[config.mk]
export PLATFORM = asap7
export DESIGN_NAME = program_loader
export DESIGN_NICKNAME = d
export VERILOG_FILES = /design/src/rtl/program_loader_pkg.sv /design/src/rtl/program_loader_byte_packer.sv /design/src/rtl/program_loader.sv
export SDC_FILE = /design/constraint.sdc
export NUM_CORES = 1
export LEC_CHECK = 0
export BUFFER_PORTS_ARGS = -buffer_cell BUFx4_ASAP7_75t_R
export CAP_MARGIN = 20
export CORE_ASPECT_RATIO = 2
export CORE_UTILIZATION = 64
export CORNER = BC
export CTS_CLUSTER_DIAMETER = 25
export DETAILED_ROUTE_END_ITERATION = 7
export HOLD_SLACK_MARGIN = 15.0
export PLACE_DENSITY = 0.87
export SLEW_MARGIN = 20
export SYNTH_ARGS = -nofsm -noshare
export SYNTH_HDL_FRONTEND = slang
export SYNTH_SLANG_ARGS = --single-unit
[constraint.sdc]
# times in ps, capacitances in fF
create_clock -name clk_i -period 660 [get_ports clk_i]
set_input_delay 99 -clock clk_i [delete_from_list [all_inputs] [get_ports clk_i]]
set_output_delay 99 -clock clk_i [all_outputs]
set_load 2 [all_outputs]
[src/rtl/program_loader_pkg.sv]
// program_loader_pkg
// Types and constants shared by the boot loader and its byte packer.
//   state_e   : loader FSM states
//   HDR_BYTES : header length in bytes (16-bit little-endian word count)
//   CSUM_W    : width of the running XOR checksum
package program_loader_pkg;

    typedef enum logic [2:0] {
        S_IDLE  = 3'd0,
        S_HDR0  = 3'd1,
        S_HDR1  = 3'd2,
        S_DATA  = 3'd3,
        S_WRITE = 3'd4,
        S_CSUM  = 3'd5,
        S_DONE  = 3'd6,
        S_ERR   = 3'd7
    } state_e;

    localparam int HDR_BYTES = 2;
    localparam int CSUM_W    = 8;

endpackage

[src/rtl/program_loader_byte_packer.sv]
// program_loader_byte_packer
// Assembles four stream bytes into one little-endian 32-bit word.
//   clk_i       : system clock
//   rst_ni      : asynchronous active-low reset
//   clr_i       : synchronous clear of byte index and partial word
//   push_i      : a byte is accepted this cycle
//   data_i      : accepted byte
//   word_nxt_o  : word value including the byte being pushed now
//   word_done_o : pulse while the fourth byte of a word is pushed
module program_loader_byte_packer
    import program_loader_pkg::*;
(
    input  logic        clk_i,
    input  logic        rst_ni,
    input  logic        clr_i,
    input  logic        push_i,
    input  logic [7:0]  data_i,
    output logic [31:0] word_nxt_o,
    output logic        word_done_o
);

    logic [31:0] word_q;
    logic [1:0]  idx_q;

    // New bytes enter at the top; after four pushes the first byte sits in [7:0].
    assign word_nxt_o  = {data_i, word_q[31:8]};
    assign word_done_o = push_i && (idx_q == 2'd3);

    always_ff @(posedge clk_i or negedge rst_ni) begin
        if (!rst_ni) begin
            word_q <= '0;
            idx_q  <= '0;
        end else if (clr_i) begin
            word_q <= '0;
            idx_q  <= '0;
        end else if (push_i) begin
            word_q <= word_nxt_o;
            idx_q  <= idx_q + 2'd1;
        end
    end

endmodule

[src/rtl/program_loader.sv]
// program_loader
// Boot-time loader: parses a framed byte image (2-byte word count, payload
// words, XOR checksum), writes payload words to instruction memory and
// releases the core only after the checksum matches.
//   clk_i          : system clock
//   rst_ni         : asynchronous active-low reset
//   start_i        : begin a load (honoured only in IDLE)
//   in_valid_i     : stream byte available
//   in_data_i      : stream byte
//   in_ready_o     : loader accepts a byte this cycle
//   mem_we_o       : one-cycle memory write strobe
//   mem_waddr_o    : memory word address
//   mem_wdata_o    : memory write data
//   words_loaded_o : payload words written so far
//   cpu_run_o      : image verified, core may run (sticky)
//   err_o          : load failed (sticky)
module program_loader
    import program_loader_pkg::*;
#(
    parameter int AW         = 13,
    parameter int BASE_WADDR = 0,
    parameter int MAX_WORDS  = 8000
) (
    input  logic          clk_i,
    input  logic          rst_ni,
    input  logic          start_i,
    input  logic          in_valid_i,
    input  logic [7:0]    in_data_i,
    output logic          in_ready_o,
    output logic          mem_we_o,
    output logic [AW-1:0] mem_waddr_o,
    output logic [31:0]   mem_wdata_o,
    output logic [15:0]   words_loaded_o,
    output logic          cpu_run_o,
    output logic          err_o
);

    state_e              state_q, state_d;
    logic [15:0]         n_q, n_d;
    logic [15:0]         cnt_q, cnt_d;
    logic [CSUM_W-1:0]   xor_q, xor_d;
    logic                we_q, we_d;
    logic [AW-1:0]       waddr_q, waddr_d;
    logic [31:0]         wdata_q, wdata_d;

    logic                accept;
    logic                pk_clr;
    logic                pk_push;
    logic [31:0]         pk_word_nxt;
    logic                pk_done;
    logic [15:0]         n_hdr;
    logic [15:0]         cnt_inc;

    program_loader_byte_packer u_packer (
        .clk_i       (clk_i),
        .rst_ni      (rst_ni),
        .clr_i       (pk_clr),
        .push_i      (pk_push),
        .data_i      (in_data_i),
        .word_nxt_o  (pk_word_nxt),
        .word_done_o (pk_done)
    );

    // Ready is a pure state decode so it never depends on in_valid.
    assign in_ready_o = (state_q == S_HDR0) || (state_q == S_HDR1) ||
                        (state_q == S_DATA) || (state_q == S_CSUM);
    assign accept     = in_valid_i && in_ready_o;

    assign n_hdr   = {in_data_i, n_q[7:0]};
    assign cnt_inc = cnt_q + 16'd1;

    assign mem_we_o       = we_q;
    assign mem_waddr_o    = waddr_q;
    assign mem_wdata_o    = wdata_q;
    assign words_loaded_o = cnt_q;
    assign cpu_run_o      = (state_q == S_DONE);
    assign err_o          = (state_q == S_ERR);

    always_comb begin
        state_d = state_q;
        n_d     = n_q;
        cnt_d   = cnt_q;
        xor_d   = xor_q;
        we_d    = 1'b0;
        waddr_d = waddr_q;
        wdata_d = wdata_q;
        pk_clr  = 1'b0;
        pk_push = 1'b0;

        unique case (state_q)
            S_IDLE: begin
                if (start_i) begin
                    state_d = S_HDR0;
                    n_d     = '0;
                    cnt_d   = '0;
                    xor_d   = '0;
                    pk_clr  = 1'b1;
                end
            end
            S_HDR0: begin
                if (accept) begin
                    n_d[7:0] = in_data_i;
                    xor_d    = xor_q ^ in_data_i;
                    state_d  = S_HDR1;
                end
            end
            S_HDR1: begin
                if (accept) begin
                    n_d   = n_hdr;
                    xor_d = xor_q ^ in_data_i;
                    if (n_hdr > 16'(MAX_WORDS)) begin
                        state_d = S_ERR;
                    end else if (n_hdr == 16'd0) begin
                        state_d = S_CSUM;
                    end else begin
                        state_d = S_DATA;
                    end
                end
            end
            S_DATA: begin
                if (accept) begin
                    pk_push = 1'b1;
                    xor_d   = xor_q ^ in_data_i;
                    if (pk_done) begin
                        // Register address/data now so they are stable for the
                        // whole WRITE cycle and hold afterwards.
                        we_d    = 1'b1;
                        waddr_d = AW'(32'(BASE_WADDR) + 32'(cnt_q));
                        wdata_d = pk_word_nxt;
                        state_d = S_WRITE;
                    end
                end
            end
            S_WRITE: begin
                cnt_d   = cnt_inc;
                state_d = (cnt_inc == n_q) ? S_CSUM : S_DATA;
            end
            S_CSUM: begin
                if (accept) begin
                    state_d = (in_data_i == xor_q) ? S_DONE : S_ERR;
                end
            end
            S_DONE: state_d = S_DONE;
            S_ERR:  state_d = S_ERR;
            default: state_d = S_IDLE;
        endcase
    end

    always_ff @(posedge clk_i or negedge rst_ni) begin
        if (!rst_ni) begin
            state_q <= S_IDLE;
            n_q     <= '0;
            cnt_q   <= '0;
            xor_q   <= '0;
            we_q    <= 1'b0;
            waddr_q <= '0;
            wdata_q <= '0;
        end else begin
            state_q <= state_d;
            n_q     <= n_d;
            cnt_q   <= cnt_d;
            xor_q   <= xor_d;
            we_q    <= we_d;
            waddr_q <= waddr_d;
            wdata_q <= wdata_d;
        end
    end

endmodule

# Yosys cells after proc, flatten, opt, wreduce, memory -nomap -nowiden
# Index checks and enable logic that the tools add are counted.
# word_totals
reg_bits	123
latchBits	0
mem_bits_rw	0
mem_bits_ro	0
input_bits	12
wordCells	82
mem_count	0
# classes
addsub	2
n_mul	0
div_mod_pow	0
magnitude_cmp	1
n_eq_ne	17
n_shift	0
mux	31
bitwise	2
n_reduce_logical	19
# op_table
op	count
2-to-1 mux 32 bit	2
2-to-1 mux 16 bit	2
case mux 16 bit (2 select lines)	1
case mux 8 bit (2 select lines)	2
2-to-1 mux 3 bit	9
2-to-1 mux 8 bit	3
case mux 3 bit (8 select lines)	1
case mux 8 bit (3 select lines)	1
adder 16 x 1 -> 16 bit, second input constant	1
equality test 16 bit	1
> comparator 16 x 13 -> 1 bit, second input constant	1
logical NOT 16 bit	1
equality test 3 bit, second input constant	4
!= test 2 bit, second input constant	6
nonzero test 2 bit	5
AND reduction 3 bit	3
equality test 8 bit	1
2-to-1 mux 1 bit	8
XOR 8 bit	1
equality test 3 x 2 -> 1 bit, second input constant	2
AND reduction 6 bit	1
2-to-1 mux 2 bit	2
AND reduction 4 bit	1
equality test 3 x 1 -> 1 bit, second input constant	1
9 further kinds	12

# Longest topological paths before layout
# Gate-level depths: netlist of run 1.
# depth
depth_word	11
ltp_mapped	10
mapped_depth_nobuf	6

# By module
# A second synthesis of run 1 with hierarchy kept.
# unflattened
cells_unflattened	630
area_unflattened_um2	90.017
# modules_own_cells
mod	n_inst	cells_each	area_per_inst_um2	seq_area_each_um2
program_loader	1	506	71.748	33.738
program_loader_byte_packer	1	124	18.269	9.856

# Worst setup path before layout of run 1
# No wires, ideal clock.
# synth_timing
kind	in2reg
startpoint	input port in_valid_i
endpoint	register waddr_q[0], in the netlist mem_waddr_o[0]
setup_time_ps	14.7
t_arrival_ps	243.2
setup_slack_ps	402.1
path_stages	8
path_buffers	3
cell_sequence	NAND2x1 > OR3x1 > OR3x1 > BUFx3 > INVx2 > BUFx2 > BUFx2 > OA21x2
# synth_via
elab_chain_cells	5
# synth_lines
item	line_no	text
start, declared	program_loader.sv:27	input logic in_valid_i,
logical AND 1 bit *	program_loader.sv:67	assign accept = in_valid_i && in_ready_o;
2-to-1 mux 1 bit	program_loader.sv:121	if (accept) begin
2-to-1 mux 1 bit	program_loader.sv:90	unique case (state_q)
logical AND 1 bit	program_loader_byte_packer.sv:27	assign word_done_o = push_i && (idx_q == 2'd3);
AND reduction 3 bit (no line) *	n/a	
end signal, assigned	program_loader.sv:164	waddr_q <= waddr_d;
end, declared	program_loader.sv:43	logic [AW-1:0] waddr_q, waddr_d;
# Every way passes the cells marked *; elsewhere a longest branch is shown, timed or not.
# A chain may end at the register's enable or synchronous reset.

# Final worst setup path of run 1
# layout_timing
startpoint	register state_q[2]
endpoint	register wdata_q[19], in the netlist mem_wdata_o[19]
# layout_via
elab_chain_cells	9
word_cells_on_any_way	12
cone_classes	eq/ne (4); mux (2); reduce/logical (6)
# layout_lines
item	line_no	text
start, declared	program_loader.sv:38	state_e state_q, state_d;
start signal, assigned	program_loader.sv:159	state_q <= state_d;
equality test 3 x 1 -> 1 bit / equality test 3 x 2 -> 1 bit (equally long branches)	program_loader.sv:65	assign in_ready_o = (state_q == S_HDR0) || (state_q == S_HDR1) ||
logical OR 1 bit (2 in a row)	program_loader.sv:65	
logical OR 1 bit	program_loader.sv:66	(state_q == S_DATA) || (state_q == S_CSUM);
logical AND 1 bit	program_loader.sv:67	
2-to-1 mux 1 bit	program_loader.sv:121	
2-to-1 mux 1 bit	program_loader.sv:90	
logical AND 1 bit	program_loader_byte_packer.sv:27	
AND reduction 3 bit (no line) *	n/a	
end signal, assigned	program_loader.sv:165	wdata_q <= wdata_d;
end, declared	program_loader.sv:44	logic [31:0] wdata_q, wdata_d;
# Marks and branches as above.

==> run summary, run 1 <==
Worst path max stage delay - 78 ps
Drt drc - 0
1st-iter DRT viols - 162
Layout Skew - 4.850 ps
Req. time, crit path - 707 ps
Clk pin slew, worst setup/hold paths - 11 ps
First-pass GRT wire length - 2900 um
Slowest cell on crit path - DFFASRHQNx1
CP Capture Type - register
Die W - 10.35 um
Area of the multi-input gates - 37.86 sq um
Most frequent cells in the layout - DFFASRHQNx1 (115), TIEHIx1 (115), INVx1 (88)
Vias in the first global route - 5794
Critical path fanouts, max - 47
Syn Inst Count - 610
Layout fillers - 624
Final nets - 786
Setup violators final - 0
# diodes - 0
YS warnings - 1
Post-synth ARST share - 100.0%
Fin. max-slew vios - 0
Most used DFF post-synth - DFFASRHQNx1
Synth Cell Area - 89.35 sq um
FMAX - 2648 MHz
Max-Cap Viols - 0
CTS tree - built
Drt total wl - 1813 um
Area growth, synth to finish - 20.33%
Design Area, Final - 107.5 sq um
TritonCTS Sinks - 115
H-tree depth - 4
Post-synth top area share - 48.79%
Period minus WS final - 377.7 ps
DR vias/cell - 6.766
Clock Path Buffers - 2
Floorplan core area - 137.0 sq um
Die area - 193.7 sq um
Overflow after GRT - 0
Total I/O pin count - 77
# rows - 61
Hold_buf cts - 0
Final period util - 57.22%
Fin Hold WS - 39.75 ps
Post_cts resized - 0
Seq. cell area - 43.59 sq um
Die span in y - 18.71 um
GPL Wtd Cong - 0.5659
Setup crit start kind - register
Setup TNS - 0 ps
First-pass DRT Iterations - 4
Non-filler instance count after layout - 909
Placed inst area - 102.0 sq um
CP Cell Sequence - NAND2x1 > OR3x1 > BUFx3 > OR3x1 > INVx2 > BUFx3 > NAND2x1 > OA21x2
Final HPWL DP - 1318 um
Slew HR - 44.82%
Synthesized flop and latch total - 115
Setup bufs post-CTS - 0
Wire per inst - 1.994 um
Starting Density - 65.23%
Syn_area_per_cell - 0.1465 sq um
CTS Buf Count - 17
Clock Latency Late Sink - 62 ps
Largest net degree at the start of global routing - 116
Proportion of layout cells with a drive suffix above 1 - 29.10%
Synth area leaders - DFFASRHQNx1 (49%), OA21x2 (7.4%), NAND2x1 (5.4%)
Port Buffers - 76
Placed insts - 876
Type of the worst min-delay path - reg2reg
Least-Margin Pin Slew - 176.6 ps
Synth cell types - 34
Clk Tree Root Cell - BUFx4
Outcome - complete, no violations
PwrDens - 12920 nW/um^2
Via Count - 6150
Crit path DAT - 425 ps
Final Hold Fails - 0
Sequential fraction of the synthesis area - 48.79%
Static Leak - 53.23 nW
Setup Crit Path Kind - reg2reg
Cell taking the most area after synthesis - DFFASRHQNx1
VDD IR max - 3.969 mV
Unrepaired setup endpoints after global routing - false
Post-route ant nets - 0
GRT Overall Usage - 11.71%
## synth_stat cells (2+ instances only)
cell and count:
AND2x2 11, AND3x1 11, AND4x1 6, AND5x1 2
AO21x1 40, AO22x1 10, AO32x1 3, AOI21x1 2
BUFx2 38, BUFx3 6, BUFx4f 3, BUFx6f 2
DFFASRHQNx1 115, INVx1 88, NAND2x1 55, NAND3x1 2
NOR2x1 6, NOR3x1 3, OA211x2 3, OA21x2 65
OAI21x1 41, OAI22x1 7, OR2x2 3, OR3x1 36
OR4x1 8, OR5x1 5, XNOR2x1 2, XNOR2x2 21
XOR2x2 11
## area by class of cell
type	count	area share (%)
sequential	115	40.55
timing repair buffer	80	7.757
multi-input combinational	356	35.22
tap	122	3.309
tie	115	4.679
clock buffer	22	4.055
inverter	89	3.634
clock inverter	10	0.8001
## state kept, by name (all words and copies together), names as in the netlist
register and cells:
xor_q 8, n_q 16, mem_we_o 1, mem_waddr_o 13, state_q 3, words_loaded_o 16, u_packer.word_q 24, mem_wdata_o 32
u_packer.idx_q 2
## where the power goes
part	internal (W)	leakage, nW	switching [W]	total [W]
sequential	0.000403	12.9	0.000107	0.000511
clock	0.000192	4.76	0.000121	0.000313
combinational	0.000316	35.5	0.000250	0.000566
## cells by family (layout without fill, tap and decap cells)
family,after synthesis,count (layout),synth area share (%)
AOI/OAI and AO/OA,173,173,20.77
and+or+nand+nor,149,149,15.47
buffers and inverters,138,201,8.779
DFF,115,115,48.79
xor gates and xnor gates,34,34,6.136
other,1,115,0.04896
## path summary, 6_finish.rpt
| kind | startpoint | endpoint | slack, ps | cells after the start |
|---|---|---|---|---|
| setup / recovery | state_q[2] | mem_wdata_o[19] | 282 | 8 |
| hold / removal | u_packer.word_q[22] | u_packer.word_q[14] | 40 | 1 |
| setup reg to reg | state_q[2] | mem_wdata_o[19] | 282 | 8 |
| hold reg to reg | u_packer.word_q[22] | u_packer.word_q[14] | 40 | 1 |
| max in group asynchronous | rst_ni | mem_we_o | 536 | 2 |
| min in group asynchronous | rst_ni | mem_wdata_o[2] | 51 | 1 |
## routing by layer
metal | up-vias | GRT usage (%) | wire (um)
M1 | 2215 | - | -
M2 | 3443 | 21.21 | 507
M3 | 426 | 28.70 | 1102
M4 | 66 | 3.009 | 139
M5 | 0 | 3.493 | 63
M6 | 0 | 0 | 0
M7 | - | 0 | 0
## worst max-delay path: cells and delay by family (launching register included)
kind,cells,cell delay [ps]
flops,1,78
simple gates,4,97
buf+inv,3,141
compound gates,1,18
## through the flow
stage	utilization (%)	worst slack (ps)	power (W)
6_report	78.50	282.3	0.001389
5_1_grt	78.50	262.4	0.001427
4_1_cts	78.26	287.6	0.001389
3_5_place_dp	74.45	254.0	0.001077
3_3_place_gp	74.45	260.3	0.001064
2_1_floorplan	-	402.1	0.0009207
Power figures use the tool's default switching activity.
==> inputs of run 2 (changes only) <==
CORE_UTILIZATION = 59   (was 64)
PLACE_DENSITY = 0.82   (was 0.87)
clock period = 385 ps   (was 660 ps; I/O delays follow)
==> run 2 against run 1 <==
  * Cell area grew 0.34%
  * Worst setup slack lost 190 ps
  * Via count shrank 3.0%
  * Non-clock buffer count grew 4
  * Clock skew shrank 1.1 ps
  * Global-route usage shrank 1.7 points
  * Fmax grew 31%
  * Cell count grew 0.88%
  * Largest cell class unchanged
  * Core utilization shrank 6.2 points
==> run summary, run 2 (synthesis gave the netlist of run 1 again) <==
Die W - 10.70 um
First-pass DRT Iterations - 4
Slowest cell on crit path - DFFASRHQNx1
Number of flip-flops under the largest register name - 32
Die area - 207.6 sq um
Outcome - complete, no violations
Critical path fanouts, max - 34
Worst setup margin - 97.19 ps
Setup Crit Path Kind - reg2reg
Clk Tree Root Cell - BUFx4
Proportion of layout cells with a drive suffix above 1 - 29.28%
Floorplan core area - 149.3 sq um
Wire per inst - 1.775 um
Most frequent cells in the layout - DFFASRHQNx1 (115), TIEHIx1 (115), INVx1 (88)
Uppermost layer routed - M5
Max-Cap Viols - 0
Drt total wl - 1628 um
Port Buffers - 76
CTS Buf Count - 17
Least-Margin Pin Slew - 123.1 ps
Crit path DAT - 334 ps
Final period util - 74.76%
Int Pwr - 0.001536 W
Static Leak - 53.47 nW
Clock Path Buffers - 2
Setup crit start kind - register
Vias in the first global route - 5357
Pre-CTS setup slack - 105.3 ps
DR WL M4 - 196 um
TritonCTS Sinks - 115
Comb pwr share - 41.3%
Final Hold Fails - 0
GPL Wtd Cong - 0.5350
Clock Latency Late Sink - 62 ps
Post_cts resized - 0
Sw Ratio - 33.76%
Largest net degree at the start of global routing - 116
Slew HR - 61.54%
Setup violators final - 0
VDD IR max - 5.392 mV
Final nets - 790
GRT Overall Usage - 9.966%
Unrepaired setup endpoints after global routing - false
CTS tree - built
Req. time, crit path - 431 ps
CP Cell Sequence - NAND2x1 > OR3x1 > OR3x1 > INVx2 > BUFx6f > NAND2x1 > OA21x2
Post-route ant nets - 0
Reg2reg setup slack - 97 ps
Area growth, synth to finish - 20.74%
Clk pin slew, worst setup/hold paths - 11 ps
M2 Wirelength - 555 um
Wire length on M3 - 835 um
Final HPWL DP - 1128 um
DR vias/cell - 6.505
Clock power frac - 21.3%
First-pass GRT wire length - 2661 um
H-tree depth - 4
Total I/O pin count - 77
Fin. max-slew vios - 0
Overflow after GRT - 0
FMAX - 3474 MHz
PwrDens - 21490 nW/um^2
Register share of total power - 37.4%
# diodes - 0
# rows - 64
1st-iter DRT viols - 162
Sw Pwr - 0.0007828 W
Period minus WS final - 287.8 ps
Setup TNS - 0 ps
Die span in y - 19.40 um
Via Count - 5965
Type of the worst min-delay path - in2reg
Drt drc - 0
Starting Density - 59.84%
Layout Skew - 3.756 ps
Worst path max stage delay - 78 ps
CP Capture Type - register
-- run 2: metal layers --
metal | GRT usage [%] | vias to the layer above
M5 | 3.155 | 0
M7 | 0 | -
M2 | 23.70 | 3260
M1 | - | 2220
M3 | 19.53 | 425
M6 | 0 | 0
M4 | 2.761 | 60
-- run 2: what timing repair did --
item	4_1_cts	5_1_grt
endpoints found under the hold margin	0	9
hold buffers	0	2
setup buffers	0	0
-- run 2: final timing paths --
kind                                      from             endpoint  depth (start not counted)
setup reg to reg                    state_q[2]       mem_waddr_o[7]                          7
hold / removal                    in_data_i[2]               n_q[2]                          2
hold reg to reg            u_packer.word_q[21]  u_packer.word_q[13]                          1
setup / recovery                    state_q[2]       mem_waddr_o[7]                          7
max in group asynchronous               rst_ni       mem_waddr_o[7]                          4
min in group asynchronous               rst_ni      mem_wdata_o[17]                          3
-- run 2: metrics by stage --
stage	power, W	instance area, sq um	utilization (%)	hold WS (ps)	std cells
4_1_cts	0.002322	107.1	71.73	20.01	913
5_1_grt	0.002391	107.9	72.26	19.10	917
3_3_place_gp	0.001819	102.4	68.55	41.01	883
2_1_floorplan	0.001578	94.33	-	39.86	724
3_5_place_dp	0.001830	102.4	68.55	40.90	883
6_report	0.002319	107.9	72.26	20.72	917
-- run 2: power groups by stage --
stage | registers, W | logic [W] | clock network, W
6_report | 0.000867 | 0.000957 | 0.000494
5_1_grt | 0.000879 | 0.00100 | 0.000512
4_1_cts | 0.000868 | 0.000958 | 0.000496
3_5_place_dp | 0.000875 | 0.000955 | 0
3_3_place_gp | 0.000874 | 0.000945 | 0
2_1_floorplan | 0.000822 | 0.000756 | 0
-- run 2: critical path: cells and delay by family (launching register included) --
family	cells	cell delay [ps]
AND/OR/NAND/NOR	4	92
buffers and inverters	2	71
AO/OA/AOI/OAI	1	18
flip-flops	1	78
-- run 2: cell type report --
class,count,area (sq um)
fill,731,41.42
clock inverter,8,0.6415
clock buffer,22,4.097
tie,115,5.030
timing repair buffer,84,9.010
inverter,89,3.907
multi-input combinational,356,37.86
sequential,115,43.59
tap,128,3.732
